**src/rtl/dsp_nco_sweep_ctrl.sv**
```systemverilog
// dsp_nco_sweep_ctrl: linear frequency sweep sequencer for an NCO phase-increment input.
// Steps from f_start to f_stop by f_step, holding each frequency for max(dwell,1) cycles.
// The sweep runs single-shot or continuous.
// Optional build macro DSP_NCO_SWEEP_BIDIR_EN: on reaching the top of the sweep, turn
// around and step back down to f_start (dir=1). Left undefined, sweeps are up-only and
// dir stays at 0.
//
// state | meaning
// IDLE  | outputs off, nco_phi_inc holds its last value, waiting for start
// DWELL | holding the current frequency, down-counter running
// STEP  | last hold cycle of the current frequency; the next frequency is chosen here
// DONE  | one-cycle completion pulse, then back to IDLE
module dsp_nco_sweep_ctrl #(
    parameter int PHI_WIDTH   = 14,
    parameter int DWELL_WIDTH = 16
) (
    input  logic                   clk,
    input  logic                   rst_n,
    input  logic                   start,
    input  logic                   abort,
    input  logic                   cont,
    input  logic [PHI_WIDTH-1:0]   f_start,
    input  logic [PHI_WIDTH-1:0]   f_stop,
    input  logic [PHI_WIDTH-1:0]   f_step,
    input  logic [DWELL_WIDTH-1:0] dwell,
    output logic                   nco_en,
    output logic [PHI_WIDTH-1:0]   nco_phi_inc,
    output logic                   busy,
    output logic                   step_stb,
    output logic                   done,
    output logic                   dir
);

    typedef enum logic [1:0] {IDLE, DWELL, STEP, DONE} state_t;

    state_t                 state, state_nx;
    logic [PHI_WIDTH-1:0]   phi, phi_nx;
    logic [PHI_WIDTH-1:0]   fs_lat, fstop_lat, fstep_lat;
    logic [DWELL_WIDTH-1:0] dwell_lat, cnt, cnt_nx;
    logic [DWELL_WIDTH-1:0] hold_in, hold_lat;
    logic                   cont_lat;
    logic                   stb_q, stb_nx;
    logic                   dir_q, dir_nx;
    logic                   cfg_load;
    logic [PHI_WIDTH:0]     up_sum;
    logic                   up_ok;
    logic                   sweep_end;
    logic                   load_freq;
`ifdef DSP_NCO_SWEEP_BIDIR_EN
    logic [PHI_WIDTH:0]     dn_diff;
    logic                   dn_ok;
`endif

    // The first hold cycle is the cycle a frequency is loaded and STEP is the last one,
    // so DWELL itself lasts max(dwell,1)-1 cycles.
    assign hold_in  = (dwell == '0)     ? '0 : dwell - DWELL_WIDTH'(1);
    assign hold_lat = (dwell_lat == '0) ? '0 : dwell_lat - DWELL_WIDTH'(1);
    assign cfg_load = (state == IDLE) && start && !abort;

    // Next-frequency candidates, one bit wider so that carry and borrow stay visible
    assign up_sum = {1'b0, phi} + {1'b0, fstep_lat};
    assign up_ok  = (fstep_lat != '0) && !up_sum[PHI_WIDTH] && (up_sum[PHI_WIDTH-1:0] <= fstop_lat);
`ifdef DSP_NCO_SWEEP_BIDIR_EN
    assign dn_diff = {1'b0, phi} - {1'b0, fstep_lat};
    assign dn_ok   = (fstep_lat != '0) && !dn_diff[PHI_WIDTH] && (dn_diff[PHI_WIDTH-1:0] >= fs_lat);
`endif

    // Sweep configuration is captured only when a start is accepted
    always_ff @(posedge clk or negedge rst_n) begin
        if (!rst_n) begin
            fs_lat    <= '0;
            fstop_lat <= '0;
            fstep_lat <= '0;
            dwell_lat <= '0;
            cont_lat  <= 1'b0;
        end else if (cfg_load) begin
            fs_lat    <= f_start;
            fstop_lat <= f_stop;
            fstep_lat <= f_step;
            dwell_lat <= dwell;
            cont_lat  <= cont;
        end
    end

    // State, frequency, dwell counter and strobe registers
    always_ff @(posedge clk or negedge rst_n) begin
        if (!rst_n) begin
            state <= IDLE;
            phi   <= '0;
            cnt   <= '0;
            stb_q <= 1'b0;
            dir_q <= 1'b0;
        end else begin
            state <= state_nx;
            phi   <= phi_nx;
            cnt   <= cnt_nx;
            stb_q <= stb_nx;
            dir_q <= dir_nx;
        end
    end

    // Next-state and next-frequency selection; abort overrides everything
    always_comb begin
        state_nx  = state;
        phi_nx    = phi;
        cnt_nx    = cnt;
        stb_nx    = 1'b0;
        dir_nx    = dir_q;
        sweep_end = 1'b0;
        load_freq = 1'b0;
        case (state)
            IDLE: begin
                if (start) begin
                    phi_nx   = f_start;
                    stb_nx   = 1'b1;
                    dir_nx   = 1'b0;
                    cnt_nx   = hold_in;
                    state_nx = (hold_in == '0) ? STEP : DWELL;
                end
            end
            DWELL: begin
                cnt_nx = cnt - DWELL_WIDTH'(1);
                if (cnt == DWELL_WIDTH'(1)) begin
                    state_nx = STEP;
                end
            end
            STEP: begin
                load_freq = 1'b1;
`ifdef DSP_NCO_SWEEP_BIDIR_EN
                if (!dir_q) begin
                    if (up_ok) begin
                        phi_nx = up_sum[PHI_WIDTH-1:0];
                    end else if (dn_ok) begin
                        phi_nx = dn_diff[PHI_WIDTH-1:0];
                        dir_nx = 1'b1;
                    end else begin
                        sweep_end = 1'b1;
                    end
                end else if (dn_ok) begin
                    phi_nx = dn_diff[PHI_WIDTH-1:0];
                end else if (cont_lat) begin
                    // bottom turnaround: head back up from where the down-sweep stopped
                    dir_nx = 1'b0;
                    phi_nx = up_ok ? up_sum[PHI_WIDTH-1:0] : fs_lat;
                end else begin
                    sweep_end = 1'b1;
                end
`else
                if (up_ok) begin
                    phi_nx = up_sum[PHI_WIDTH-1:0];
                end else begin
                    sweep_end = 1'b1;
                end
`endif
                if (sweep_end) begin
                    if (cont_lat) begin
                        phi_nx = fs_lat;
                        dir_nx = 1'b0;
                    end else begin
                        load_freq = 1'b0;
                        state_nx  = DONE;
                    end
                end
                if (load_freq) begin
                    stb_nx   = 1'b1;
                    cnt_nx   = hold_lat;
                    state_nx = (hold_lat == '0) ? STEP : DWELL;
                end
            end
            DONE: begin
                state_nx = IDLE;
                dir_nx   = 1'b0;
            end
            default: state_nx = IDLE;
        endcase
        if (abort) begin
            state_nx = IDLE;
            phi_nx   = phi;
            cnt_nx   = cnt;
            stb_nx   = 1'b0;
            dir_nx   = 1'b0;
        end
    end

    assign busy        = (state == DWELL) || (state == STEP);
    assign nco_en      = busy;
    assign done        = (state == DONE);
    assign step_stb    = stb_q;
    assign nco_phi_inc = phi;
`ifdef DSP_NCO_SWEEP_BIDIR_EN
    assign dir = dir_q;
`else
    assign dir = 1'b0;
`endif

endmodule

```
**config.mk**
```make
export PLATFORM = asap7
export DESIGN_NAME = dsp_nco_sweep_ctrl
export DESIGN_NICKNAME = d
export VERILOG_FILES = /design/src/rtl/dsp_nco_sweep_ctrl.sv
export SDC_FILE = /design/constraint.sdc
export NUM_CORES = 1
export LEC_CHECK = 0
export ABC_AREA = 1
export BUFFER_PORTS_ARGS = -buffer_cell BUFx2_ASAP7_75t_R
export CAP_MARGIN = 20
export CORE_MARGIN = 1.2
export CORE_UTILIZATION = 35
export CORNER = TC
export DETAILED_ROUTE_END_ITERATION = 8
export SYNTH_ARGS = -nofsm -noshare
export SYNTH_HDL_FRONTEND = slang
export SYNTH_SLANG_ARGS = --single-unit
```
**constraint.sdc**
```tcl
# times in ps, capacitances in fF
create_clock -name clk -period 1105 [get_ports clk]
set_input_delay 55.25 -clock clk [delete_from_list [all_inputs] [get_ports clk]]
set_output_delay 55.25 -clock clk [all_outputs]
set_load 0.5 [all_outputs]
```
# ---- Word-level counts from Yosys, hierarchy flattened
# Index checks and enable logic that the tools add are counted.
dict set report classes {
  n_addsub 4
  order_cmp 1
  n_eq_ne 10
  mux 28
  bitwise 1
  reduce_logical 18
}
# op count
set op_table {}
lappend op_table {{logical NOT 16 bit} 4}
lappend op_table {{two-way mux 16 bit} 4}
lappend op_table {{two-way mux 14 bit} 4}
lappend op_table {{case mux 16 bit (3 select lines)} 1}
lappend op_table {{subtractor 16 x 1 -> 16 bit, second input constant} 3}
lappend op_table {{case mux 14 bit (2 select lines)} 1}
lappend op_table {{equality test 16 x 1 -> 1 bit, second input constant} 1}
lappend op_table {{two-way mux 2 bit} 8}
lappend op_table {{adder 14 x 14 -> 15 bit} 1}
lappend op_table {{<= comparator 14 bit} 1}
lappend op_table {{nonzero test 14 bit} 1}
lappend op_table {{two-way mux 1 bit} 8}
lappend op_table {{case mux 2 bit (4 select lines)} 1}
lappend op_table {{AND reduction 4 bit} 2}
lappend op_table {{!= test 3 bit, second input constant} 2}
lappend op_table {{equality test 2 bit, second input constant} 2}
lappend op_table {{logical AND 1 bit} 4}
lappend op_table {{!= test 2 bit, second input constant} 2}
lappend op_table {{!= test 4 x 3 -> 1 bit, second input constant} 1}
lappend op_table {{!= test 4 bit, second input constant} 1}
lappend op_table {{AND reduction 3 bit} 1}
lappend op_table {{nonzero test 3 bit} 1}
lappend op_table {{equality test 2 x 1 -> 1 bit, second input constant} 1}
lappend op_table {{logical NOT 1 bit} 2}
lappend op_table {{5 further kinds} 5}
dict set report totals {
  register_bits 92
  input_bits 63
  out_inout_bits 19
  word_cells 71
}

# ---- Longest topological paths before layout
# Gate-level depths: netlist of run 1.
dict set report depth {
  depth_word 11
  depth_mapped 21
  depth_no_buf 19
}

# ---- Worst setup path before layout of run 1
# OpenSTA, ideal clock, no wires.
dict set report synth_path {
  path_type {reg2reg}
  start {reg fstep_lat[0]}
  end {reg cnt[10]}
  setup_ps 21.8
  arrival_time_ps 522.4
  path_slack_ps 560.9
  path_stages_with_launch 20
  n_path_buf 1
  synth_period_minus_slack_ps 544.1
  cell_sequence {DFFASRHQNx1 NOR2x1 FAx1 INVx1 NAND2x1 AOI21x1 XOR2x2 XNOR2x2 OAI21x1 NOR2x1 NAND2x2 NOR2x1 NAND2x2 INVx2 AOI21x1 OAI21x1 OAI21x1 BUFx12f NAND2x2 NAND2x2}
}
dict set report synth_between {
  elab_chain_len 10
  elab_cells_between_ends 12
  classes_between {add/sub (1); order compare (1); eq/ne (1); mux (4); reduce/logical (5)}
}
# item line_no
set synth_lines {}
lappend synth_lines {{start, declared} 38} ;# logic [PHI_WIDTH-1:0] fs_lat, fstop_lat, fstep_lat;
lappend synth_lines {{start signal, assigned} 79} ;# fstep_lat <= f_step;
lappend synth_lines {{parallel branches: the longest is 3 deep, another holds adder 14 x 14 -> 15 bit} -}
lappend synth_lines {{logical AND 1 bit (*)} 62} ;# assign up_ok = (fstep_lat != '0) && !up_sum[PHI_WIDTH] && (up_sum[PHI_WIDTH-1:0] <= fstop_lat);
lappend synth_lines {{two-way mux 1 bit (*)} 149} ;# if (up_ok) begin
lappend synth_lines {{two-way mux 1 bit (*)} 111} ;# case (state)
lappend synth_lines {{two-way mux 1 bit (*)} 155} ;# if (sweep_end) begin
lappend synth_lines {{two-way mux 1 bit (*)} 111}
lappend synth_lines {{!= test 2 bit (no line) (*)} -}
lappend synth_lines {{AND reduction 4 bit (no line) (*)} -}
lappend synth_lines {{end signal, assigned} 96} ;# cnt <= cnt_nx;
lappend synth_lines {{end, declared} 39} ;# logic [DWELL_WIDTH-1:0] dwell_lat, cnt, cnt_nx;
# Mark *: on every way between the ends. The select of a mux whose other input is x is not followed.
# A chain may end at the register's enable or synchronous reset.

# ---- Final worst setup path of run 1
dict set report layout_path {
  start {reg phi[1] (netlist: nco_phi_inc[1])}
  end {reg phi[11] (netlist: nco_phi_inc[11])}
}
dict set report layout_between {
  elab_chain_len 8
  elab_cells_between_ends 11
  classes_between {add/sub (1); order compare (1); mux (6); reduce/logical (3)}
}
# item line_no
set layout_lines {}
lappend layout_lines {{start, declared} 37} ;# logic [PHI_WIDTH-1:0] phi, phi_nx;
lappend layout_lines {{start signal, assigned} 95} ;# phi <= phi_nx;
lappend layout_lines {{adder 14 x 14 -> 15 bit (*)} 61} ;# assign up_sum = {1'b0, phi} + {1'b0, fstep_lat};
lappend layout_lines {{parallel branches: the longest is 5 deep, another holds <= comparator 14 bit} -}
lappend layout_lines {{two-way mux 14 bit (*)} 155}
lappend layout_lines {{case mux 14 bit (2 select lines) (*)} 111}
# Marked as above.

==> impl_results.md, run 1 <==
- Crit-path max FO: 14
- Number of max-cap violations: 0
- Die area: 438 sq um
- Psw: 0.537 mW
- Wire length on M2: 1040 um
- Critical Path RT: 1154 ps
- Flop pwr share: 0.231
- Total gr overflow: 0
- Avg Cell Area, Syn: 0.122 sq um
- Setup violators final: 0
- Adder-cell share of the synthesized area: 0.00606
- Fin nets: 1212
- Sequential share of the synthesized area: 0.290
- IO Port Bufs: 80
- Core area: 339 sq um
- Area added between synthesis and finish: 11.5%
- Internal power: 0.486 mW
- Setup bufs post-CTS: 0
- R2r setup slk: 496 ps
- Max-slew violation count: 0
- Peak VDD IR: 0.00211 V
- Worst hold path type: primary input to flop
- Gr usage total: 0.0725
- Tcrit/Tclk final: 0.551
- Cell with the most instances after synthesis: NAND2x1
- Post-DRT Antenna Nets: 0
- Final HPWL DP: 2080 um
- DR pass1 iterations: 4
- Status: finished, final reports clean
- Die W: 20.9 um
- Worst Setup Start Kind: flop
- Placed cells: 1260
- CTS Root Cell: BUFx4
- Synth area leaders: DFFASRHQNx1, NAND2x1, NOR2x1
- Path type of the worst setup path: flop to flop
- Worst-Skew Late Latency: 69 ps
- Largest net degree at the start of global routing: 81
- Slew HR: 0.170
- Final hold slack: 7.60 ps
- Switching share of power: 0.525
- Cell count after synthesis: 984
- XOR/XNOR Fraction of Synth Area: 0.0695
- Unrepaired setup endpoints after global routing: false
- Worst reg2reg path endpoint: nco_phi_inc[11]
- Routed length on M4: 158 um
- Clk buf depth: 2
- FFs w/ async S/R, synth: 1.00
- Largest family of logic cells by synthesized area: simple AND/OR/NAND/NOR gates
- Uppermost layer routed: M5
- Tightest Pin Transition: 266 ps
- Finished Layout Cells: 1288
- Total routed wirelength: 2580 um
- CP Capture Type: flop
- Crit path DAT: 658 ps
- First-pass GRT wire length: 3970 um
- H-tree depth: 3
- Ports: 82
- Compound-Gate Fraction of Synth Area: 0.215
- Hold path startpoint: f_stop[13]
- Area of the mapped netlist: 120 sq um
- CTS buffer count: 9
- P_leak: 85.6 nW
- Unique masters post-synth: 42
- Hold Path Depth: 2
- Routed WL per cell: 2.00 um
- Hold Vio Cnt, Final: 0
- Final setup TNS: 0 ps
- M3 wire length: 1300 um
- Logic pwr share: 0.712
- PD cells: 7620 nW/um^2
- Fin crit period: 609 ps
- Simple-gate area share of the yosys netlist: 0.336
- Vias/cell: 6.52
- Post-synth top area share: 0.290
- Yosys reg bits: 92
- Fraction of layout cells with a size suffix above 1: 0.237
- Ant diodes: 0
- Most used flip-flop cell after synthesis: DFFASRHQNx1
- RD Place Congestion: 0.567
- Residual DRC: 0
- Number of global-route vias before repair: 7653
- WHS Endpoint: fstop_lat[13]
- Clk pwr share: 0.057
- Cell taking the most area after synthesis: DFFASRHQNx1
- F_max: 1640 MHz
- Clock sink count: 92
- Commonest cells in the netlist: NAND2x1, INVx1, NOR2x1
- Worst-path clk slew: 27 ps
- Iter 0 DRT Violations: 165
- Initial Utilization: 0.355
- R2R cell count: 18
- Die height: 20.9 um
- Cell Rows: 68
- CTS tree: done
- Vias: 8399
- Yosys Warn Count: 1
- Clock skew: 5.46 ps
- Worst R2R Start: nco_phi_inc[1]
## power groups by stage
| stage | logic, mW | registers [mW] | clock network [mW] |
|---|---|---|---|
| after floorplan | 0.663 | 0.219 | 0 |
| after global placement | 0.720 | 0.239 | 0 |
| after detailed placement | 0.727 | 0.239 | 0 |
| after CTS | 0.730 | 0.237 | 0.0602 |
| after global routing | 0.764 | 0.240 | 0.0630 |
| final | 0.728 | 0.236 | 0.0581 |
## stage by stage
step / total power [mW] / utilization / cell area (sq um) / setup WS, ps
floorplan: 0.882 / - / 124 / 561
finish: 1.02 / 0.396 / 134 / 496
CTS: 1.03 / 0.394 / 133 / 501
detailed placement: 0.966 / 0.388 / 132 / 500
global route: 1.07 / 0.396 / 134 / 473
global placement: 0.959 / 0.387 / 131 / 476
## state kept, by name, indices dropped and copies added (netlist names)
signal,flops
dwell_lat,16
fstep_lat,14
step_stb,1
cont_lat,1
fstop_lat,14
state,2
cnt,16
nco_phi_inc,14
fs_lat,14
## worst max-delay path by stage
stage,start,end,slack [ps],cells after the start
after floorplan,fstep_lat[0],cnt[10],561,19
after global placement,fstep_lat[1],nco_phi_inc[2],476,17
after detailed placement,nco_phi_inc[1],nco_phi_inc[7],500,18
after CTS,nco_phi_inc[1],nco_phi_inc[7],501,18
after global routing,nco_phi_inc[1],nco_phi_inc[11],473,18
final,nco_phi_inc[1],nco_phi_inc[11],496,18
## final cells by class
class | instances | area (sq um)
fill | 1767 | 205
tap | 136 | 3.97
multi-input combinational | 699 | 75.3
inverter | 154 | 6.79
clock inverter | 3 | 0.233
clock buffer | 12 | 1.40
tie | 93 | 4.07
timing repair buffer | 99 | 7.55
sequential | 92 | 34.9
## repair_timing
item | in CTS | in global routing
endpoints found under the hold margin | 23 | 9
hold buffers | 4 | 9
resized for setup | 0 | 0
## cells by family (layout without fill, tap and decap cells)
family,Yosys count,count (layout)
AO/OA/AOI/OAI,236,236
other,2,93
XOR/XNOR,52,52
flip-flops,92,92
AND/OR/NAND/NOR,406,406
buffers and inverters,191,268
adder cells (fa/ha/maj),5,5
## critical path, stage by stage (launching register included)
cell         delay, ps
DFFASRHQNx1         85
INVx1               34
FAx1                48
INVx1               33
NAND2x1             23
AOI21x1             16
XOR2x2              41
XNOR2x2             38
OAI21x1             11
NOR2x1              20
NAND2x2             18
OAI21x1             15
NAND2x2             19
INVx1               12
OAI21x1             24
NAND2x2             41
NAND2x2             62
AOI21x1             21
AOI21x1             19
## metal layers
layer / up-vias / GRT usage
M4: 68 / 0.0194
M5: 0 / 0.0203
M6: 0 / 0
M2: 4680 / 0.165
M1: 3345 / -
M3: 306 / 0.148
M7: - / 0
## cells in the final DEF (no fill, tap or decap), types with 3 or more instances in the layout
cell,instances
TIEHIx1,92
XNOR2x2,10
MAJx2,4
AND3x1,18
NOR3x1,23
NAND3x1,12
BUFx10,3
DFFASRHQNx1,92
OAI22x1,5
XOR2x2,41
AO21x1,53
INVx2,4
AND4x1,6
NAND2x2,29
NAND2x1,164
AOI21x1,79
INVx1,150
NOR2x1,108
AND2x2,19
OAI21x1,43
OR2x2,3
OA21x2,44
BUFx2,93
OR3x1,15
BUFx4,9
AOI22x1,6
BUFx3,4
Note: power is estimated with default switching activity, not from simulation.
==> inputs of run 2 (changes only) <==
Clock period 1105 ps to 627 ps, I/O delays scaled along.
==> run 2 against run 1 <==
Effect of this change:
- design area is 3.9% higher
- global-route usage up 0.26 points
- first-iteration DRC count decreased by 17%
- critical path depth unchanged
- sequential cell count stayed put
- wire length up 2.2%
- combinational power is 77% higher
- clock power is 86% higher
- clock-buffer cell count is the same
- clock skew up 0.52 ps
- sequential power is 75% higher
- via count grew 2.9%
- critical path type unchanged
- largest power group unchanged
- highest routed layer unchanged
==> impl_results.md, run 2 (synthesis gave the netlist of run 1 again) <==
- Status: finished, final reports clean
- Initial Utilization: 0.355
- Ant diodes: 0
- F_max: 1690 MHz
- Die area: 438 sq um
- CTS tree: done
- Crit-path max FO: 14
- Vias/cell: 6.36
- M3 wire length: 1370 um
- Fillers: 1794
- PD cells: 13000 nW/um^2
- Final setup TNS: 0 ps
- Finished Layout Cells: 1359
- Setup violators final: 0
- CP Capture Type: flop
- Number of global-route vias before repair: 8095
- Slew HR: 0.110
- Fin crit period: 592 ps
- GRT M2 Usage: 0.171
- Post-DRT Antenna Nets: 0
- Worst-Skew Late Latency: 70 ps
- Die height: 20.9 um
- Routed WL per cell: 1.94 um
- Die W: 20.9 um
- GRT busiest layer: M2
- Fin area: 139 sq um
- Clock sink count: 92
- Wire length on M2: 1040 um
- Placement Setup Slack: 36.3 ps
- Core area: 339 sq um
- Worst hold path type: primary input to flop
- Largest net degree at the start of global routing: 73
- Registers with the most flip-flops: cnt (16), dwell_lat (16)
- Multi-input combinational cell area: 75.3 sq um
- Final HPWL DP: 2090 um
- Hold Vio Cnt, Final: 0
- M4 Usage GRT: 0.0154
- RD Place Congestion: 0.568
- Unrepaired setup endpoints after global routing: false
- Fraction of layout cells with a size suffix above 1: 0.281
- Number of max-cap violations: 0
- Peak VDD IR: 0.00364 V
- Total gr overflow: 0
- Max-slew violation count: 0
- Tcrit/Tclk final: 0.944
- CTS Root Cell: BUFx4
- Path type of the worst setup path: flop to flop
- Fin nets: 1284
- Clock skew: 5.98 ps
- Fin util: 0.411
- R2r setup slk: 35 ps
- Routed length on M4: 161 um
- Critical Path RT: 677 ps
- H-tree depth: 3
- Cell Rows: 68
- CTS buffer count: 9
- Ports: 82
- Residual DRC: 0
- Iter 0 DRT Violations: 137
- Setup bufs post-CTS: 0
- Area added between synthesis and finish: 15.9%
- IO Port Bufs: 80
- DR pass1 iterations: 4
- Final hold slack: 4.57 ps
- Post-DP Area: 132 sq um
- Fin worst setup slack: 35.2 ps
- Total routed wirelength: 2640 um
- Placed cells: 1267
- M3 Use GR: 0.157
- Worst Setup Start Kind: flop
- Most common cell after layout, fill and taps aside: NAND2x1
- Gr usage total: 0.0751
- Crit path DAT: 642 ps
- Worst-path clk slew: 28 ps
- First-pass GRT wire length: 4160 um
- Tightest Pin Transition: 285 ps
- Overall Power: 1.81 mW
- P_leak: 90.9 nW
- Most frequent cells in the layout: NAND2x1, BUFx2, INVx1
- Register area: 34.9 sq um
- Vias: 8644
- Clk buf depth: 2
## run 2: cell count changes in the layout (fill, tap and decap cells not counted), sizes merged
cell / delta
BUF: +72
INV: -1
## run 2: worst paths after layout
path / from / endpoint / cells past startpoint
max: nco_phi_inc[1] / nco_phi_inc[11] / 18
min: dwell[15] / dwell_lat[15] / 4
max reg2reg: nco_phi_inc[1] / nco_phi_inc[11] / 18
min reg2reg: fs_lat[8] / fs_lat[8] / 2
max in group asynchronous: rst_n / fstep_lat[13] / 3
min in group asynchronous: rst_n / fstop_lat[12] / 3
## run 2: what timing repair did
| item | 4_1_cts | 5_1_grt |
|---|---|---|
| endpoints found under the hold margin | 65 | 3 |
| hold buffers | 75 | 3 |
| gates resized for setup | 0 | 0 |
## run 2: layout make-up
class | count | share of cell area
Inverter | 154 | 0.0487
Timing Repair Buffer | 171 | 0.0913
Tie cell | 93 | 0.0292
Sequential cell | 92 | 0.250
Clock buffer | 12 | 0.0110
Clock inverter | 2 | 0.00136
Multi-Input combinational cell | 699 | 0.540
Tap cell | 136 | 0.0284
## run 2: metal layers
metal / part of all wire / vias to the layer above
M7: 0 / -
M6: 0 / 0
M5: 0.027 / 0
M4: 0.061 / 63
M3: 0.52 / 339
M2: 0.39 / 4754
M1: - / 3488
## run 2: power breakdown
part           total [mW]  switching, mW  internal, mW
registers           0.413          0.112         0.301
clock network       0.108         0.0604        0.0477
logic                1.29          0.776         0.518
## run 2: worst max-delay path, stage by stage (launching register included)
cell	delay, ps
DFFASRHQNx1	84
INVx1	33
FAx1	48
INVx1	32
NAND2x1	22
AOI21x1	16
XOR2x2	41
XNOR2x2	38
OAI21x1	11
NOR2x1	20
NAND2x2	18
OAI21x1	15
NAND2x2	19
INVx1	12
OAI21x1	22
NAND2x2	38
NAND2x2	60
AOI21x1	21
AOI21x1	15
==> inputs of run 3 (changes only) <==
Settings changed: REMOVE_ABC_BUFFERS set to 1.
==> run 3 against run 2 <==
Effect of this change:
- final cell count is 0.59% lower
- largest power group unchanged
- die area stayed put
- sequential power hardly changed
- critical path depth is 1 higher
- sequential cell count stayed put
- sequential share of layout area is 0.13 points higher
- clock-buffer cell count is 1 higher
- core utilization is 0.21 points lower
- non-clock buffer count is 10 lower
- combinational power hardly changed
- clock skew is 0.13 ps higher
==> impl_results.md, run 3 (synthesis gave the netlist of run 1 again) <==
- Status: finished, final reports clean
- Worst Path Buf+Inv: 4
- Area added between synthesis and finish: 15.3%
- H-tree depth: 3
- DR pass1 iterations: 4
- Path type of the worst setup path: flop to flop
- IO Port Bufs: 80
- Final HPWL DP: 2030 um
- Setup violators final: 0
- Max-slew violation count: 0
- CTS buffer count: 9
- Number of global-route vias before repair: 8140
- Iter 0 DRT Violations: 145
- Worst Setup Start Kind: flop
- Critical path's slowest cell: DFFASRHQNx1
- Die height: 20.9 um
- P_leak: 90.2 nW
- First-pass GRT wire length: 4090 um
- Gr usage total: 0.0728
- Worst hold path type: primary input to flop
- Ant diodes: 0
- Most common cell after layout, fill and taps aside: NAND2x1
- CTS Root Cell: BUFx4
- Total routed wirelength: 2570 um
- Clock sink count: 92
- Vias: 8713
- Cell Rows: 68
- Worst stage delay on the critical path: 84 ps
- Overall Power: 1.81 mW
- Residual DRC: 0
- CTS tree: done
- Most frequent cells in the layout: NAND2x1, BUFx2, INVx1
- Worst-Skew Late Latency: 69 ps
- F_max: 1690 MHz
- Worst-path clk slew: 30 ps
- Core area: 339 sq um
- PD cells: 13000 nW/um^2
- Crit-path max FO: 14
- Fraction of layout cells with a size suffix above 1: 0.277
- Number of max-cap violations: 0
- Fin crit period: 592 ps
- Crit path DAT: 642 ps
- Post-DRT Antenna Nets: 0
- Largest net degree at the start of global routing: 96
- Kind of cell adding the most delay to the critical path: simple AND/OR/NAND/NOR gates
- Worst R2R Start: nco_phi_inc[1]
- Worst-path cell chain: INVx1, FAx1, INVx1, NAND2x1, AOI21x1, XOR2x2, XNOR2x2, OAI21x1, NOR2x1, NAND2x2, OAI21x1, NAND2x2, INVx1, OAI21x1, NAND2x2, NAND2x2, BUFx6f, AOI21x1, AOI21x1
- Clk buf depth: 2
- Cts repair resizes: 0
- Vias/cell: 6.45
- Registers with the most flip-flops: cnt (16), dwell_lat (16)
- Final hold slack: 2.38 ps
- Unrepaired setup endpoints after global routing: false
- Most frequent CP cell: NAND2x2
- Fillers: 1811
- Total gr overflow: 0
- Clock skew: 6.11 ps
- Placement Setup Slack: 28.2 ps
- Critical Path RT: 677 ps
- Fin nets: 1274
- Peak VDD IR: 0.00433 V
- Initial Utilization: 0.355
- CP Capture Type: flop
- RD Place Congestion: 0.550
- Routed WL per cell: 1.90 um
- Die W: 20.9 um
- Fin worst setup slack: 34.9 ps
- Tightest Pin Transition: 227 ps
- Hold path startpoint: f_start[10]
- Tcrit/Tclk final: 0.944
- Die area: 438 sq um
- Hold Vio Cnt, Final: 0
- Crit path from: nco_phi_inc[1]
- Slew HR: 0.292
- Ports: 82
## run 3: cell types whose count changed in the layout (fill, tap and decap cells not counted)
cell / before / now
BUFx8: 0 / 1
INVx5: 1 / 0
INVx3: 0 / 2
BUFx3: 13 / 8
BUFx6f: 1 / 3
BUFx10: 3 / 1
BUFx2: 157 / 152
## run 3: where the power goes
group / internal (mW) / switching [mW] / leakage (nW) / total (mW)
registers: 0.301 / 0.111 / 16.5 / 0.411
clock network: 0.0431 / 0.0617 / 2.01 / 0.105
logic: 0.515 / 0.775 / 71.7 / 1.29
total: 0.858 / 0.947 / 90.2 / 1.81
## run 3: worst paths after layout
| kind | end | slack, ps | depth (start not counted) |
|---|---|---|---|
| min in group asynchronous | fstop_lat[11] | 8 | 2 |
| setup / recovery | nco_phi_inc[12] | 35 | 19 |
| hold / removal | fs_lat[10] | 2 | 4 |
| hold reg to reg | fs_lat[1] | 70 | 2 |
| max in group asynchronous | cnt[2] | 480 | 3 |
| setup reg to reg | nco_phi_inc[12] | 35 | 19 |
## run 3: layout make-up
cell class	instances	area, sq um	share of cell area
flip-flops and latches	92	34.9	0.251
clock inverters	3	0.233	0.00168
clock buffers	13	1.44	0.0104
multi-input cells	699	75.3	0.543
repair buffers	161	12.1	0.0870
inverters	154	6.79	0.0490
well taps	136	3.97	0.0286
tie cells	93	4.07	0.0293
## run 3: layer usage
layer,vias up,routed length (um),track usage
M7,-,0,0
M6,0,0,0
M5,0,63,0.0158
M4,52,149,0.0142
M3,321,1340,0.156
M2,4869,1020,0.166
M1,3471,-,-
## run 3: what timing repair did
item                                    CTS  global route
hold endpoints to repair                 52             2
setup buffers                             0             2
hold buffers                             69             2
endpoints found under the setup margin    0             9
## run 3: worst min-delay path, cell delays in order
cell,delay [ps]
BUFx2,15
INVx1,11
NOR2x1,12
AO21x1,19
## run 3: through the flow
step / setup TNS (ps) / instance area, sq um / util / std cells
4_1_cts: 0 / 138 / 0.408 / 1347
3_5_place_dp: 0 / 132 / 0.388 / 1262
3_3_place_gp: 0 / 132 / 0.388 / 1262
6_report: 0 / 139 / 0.409 / 1351
5_1_grt: 0 / 139 / 0.409 / 1351
2_1_floorplan: -99.6 / 121 / - / 1038
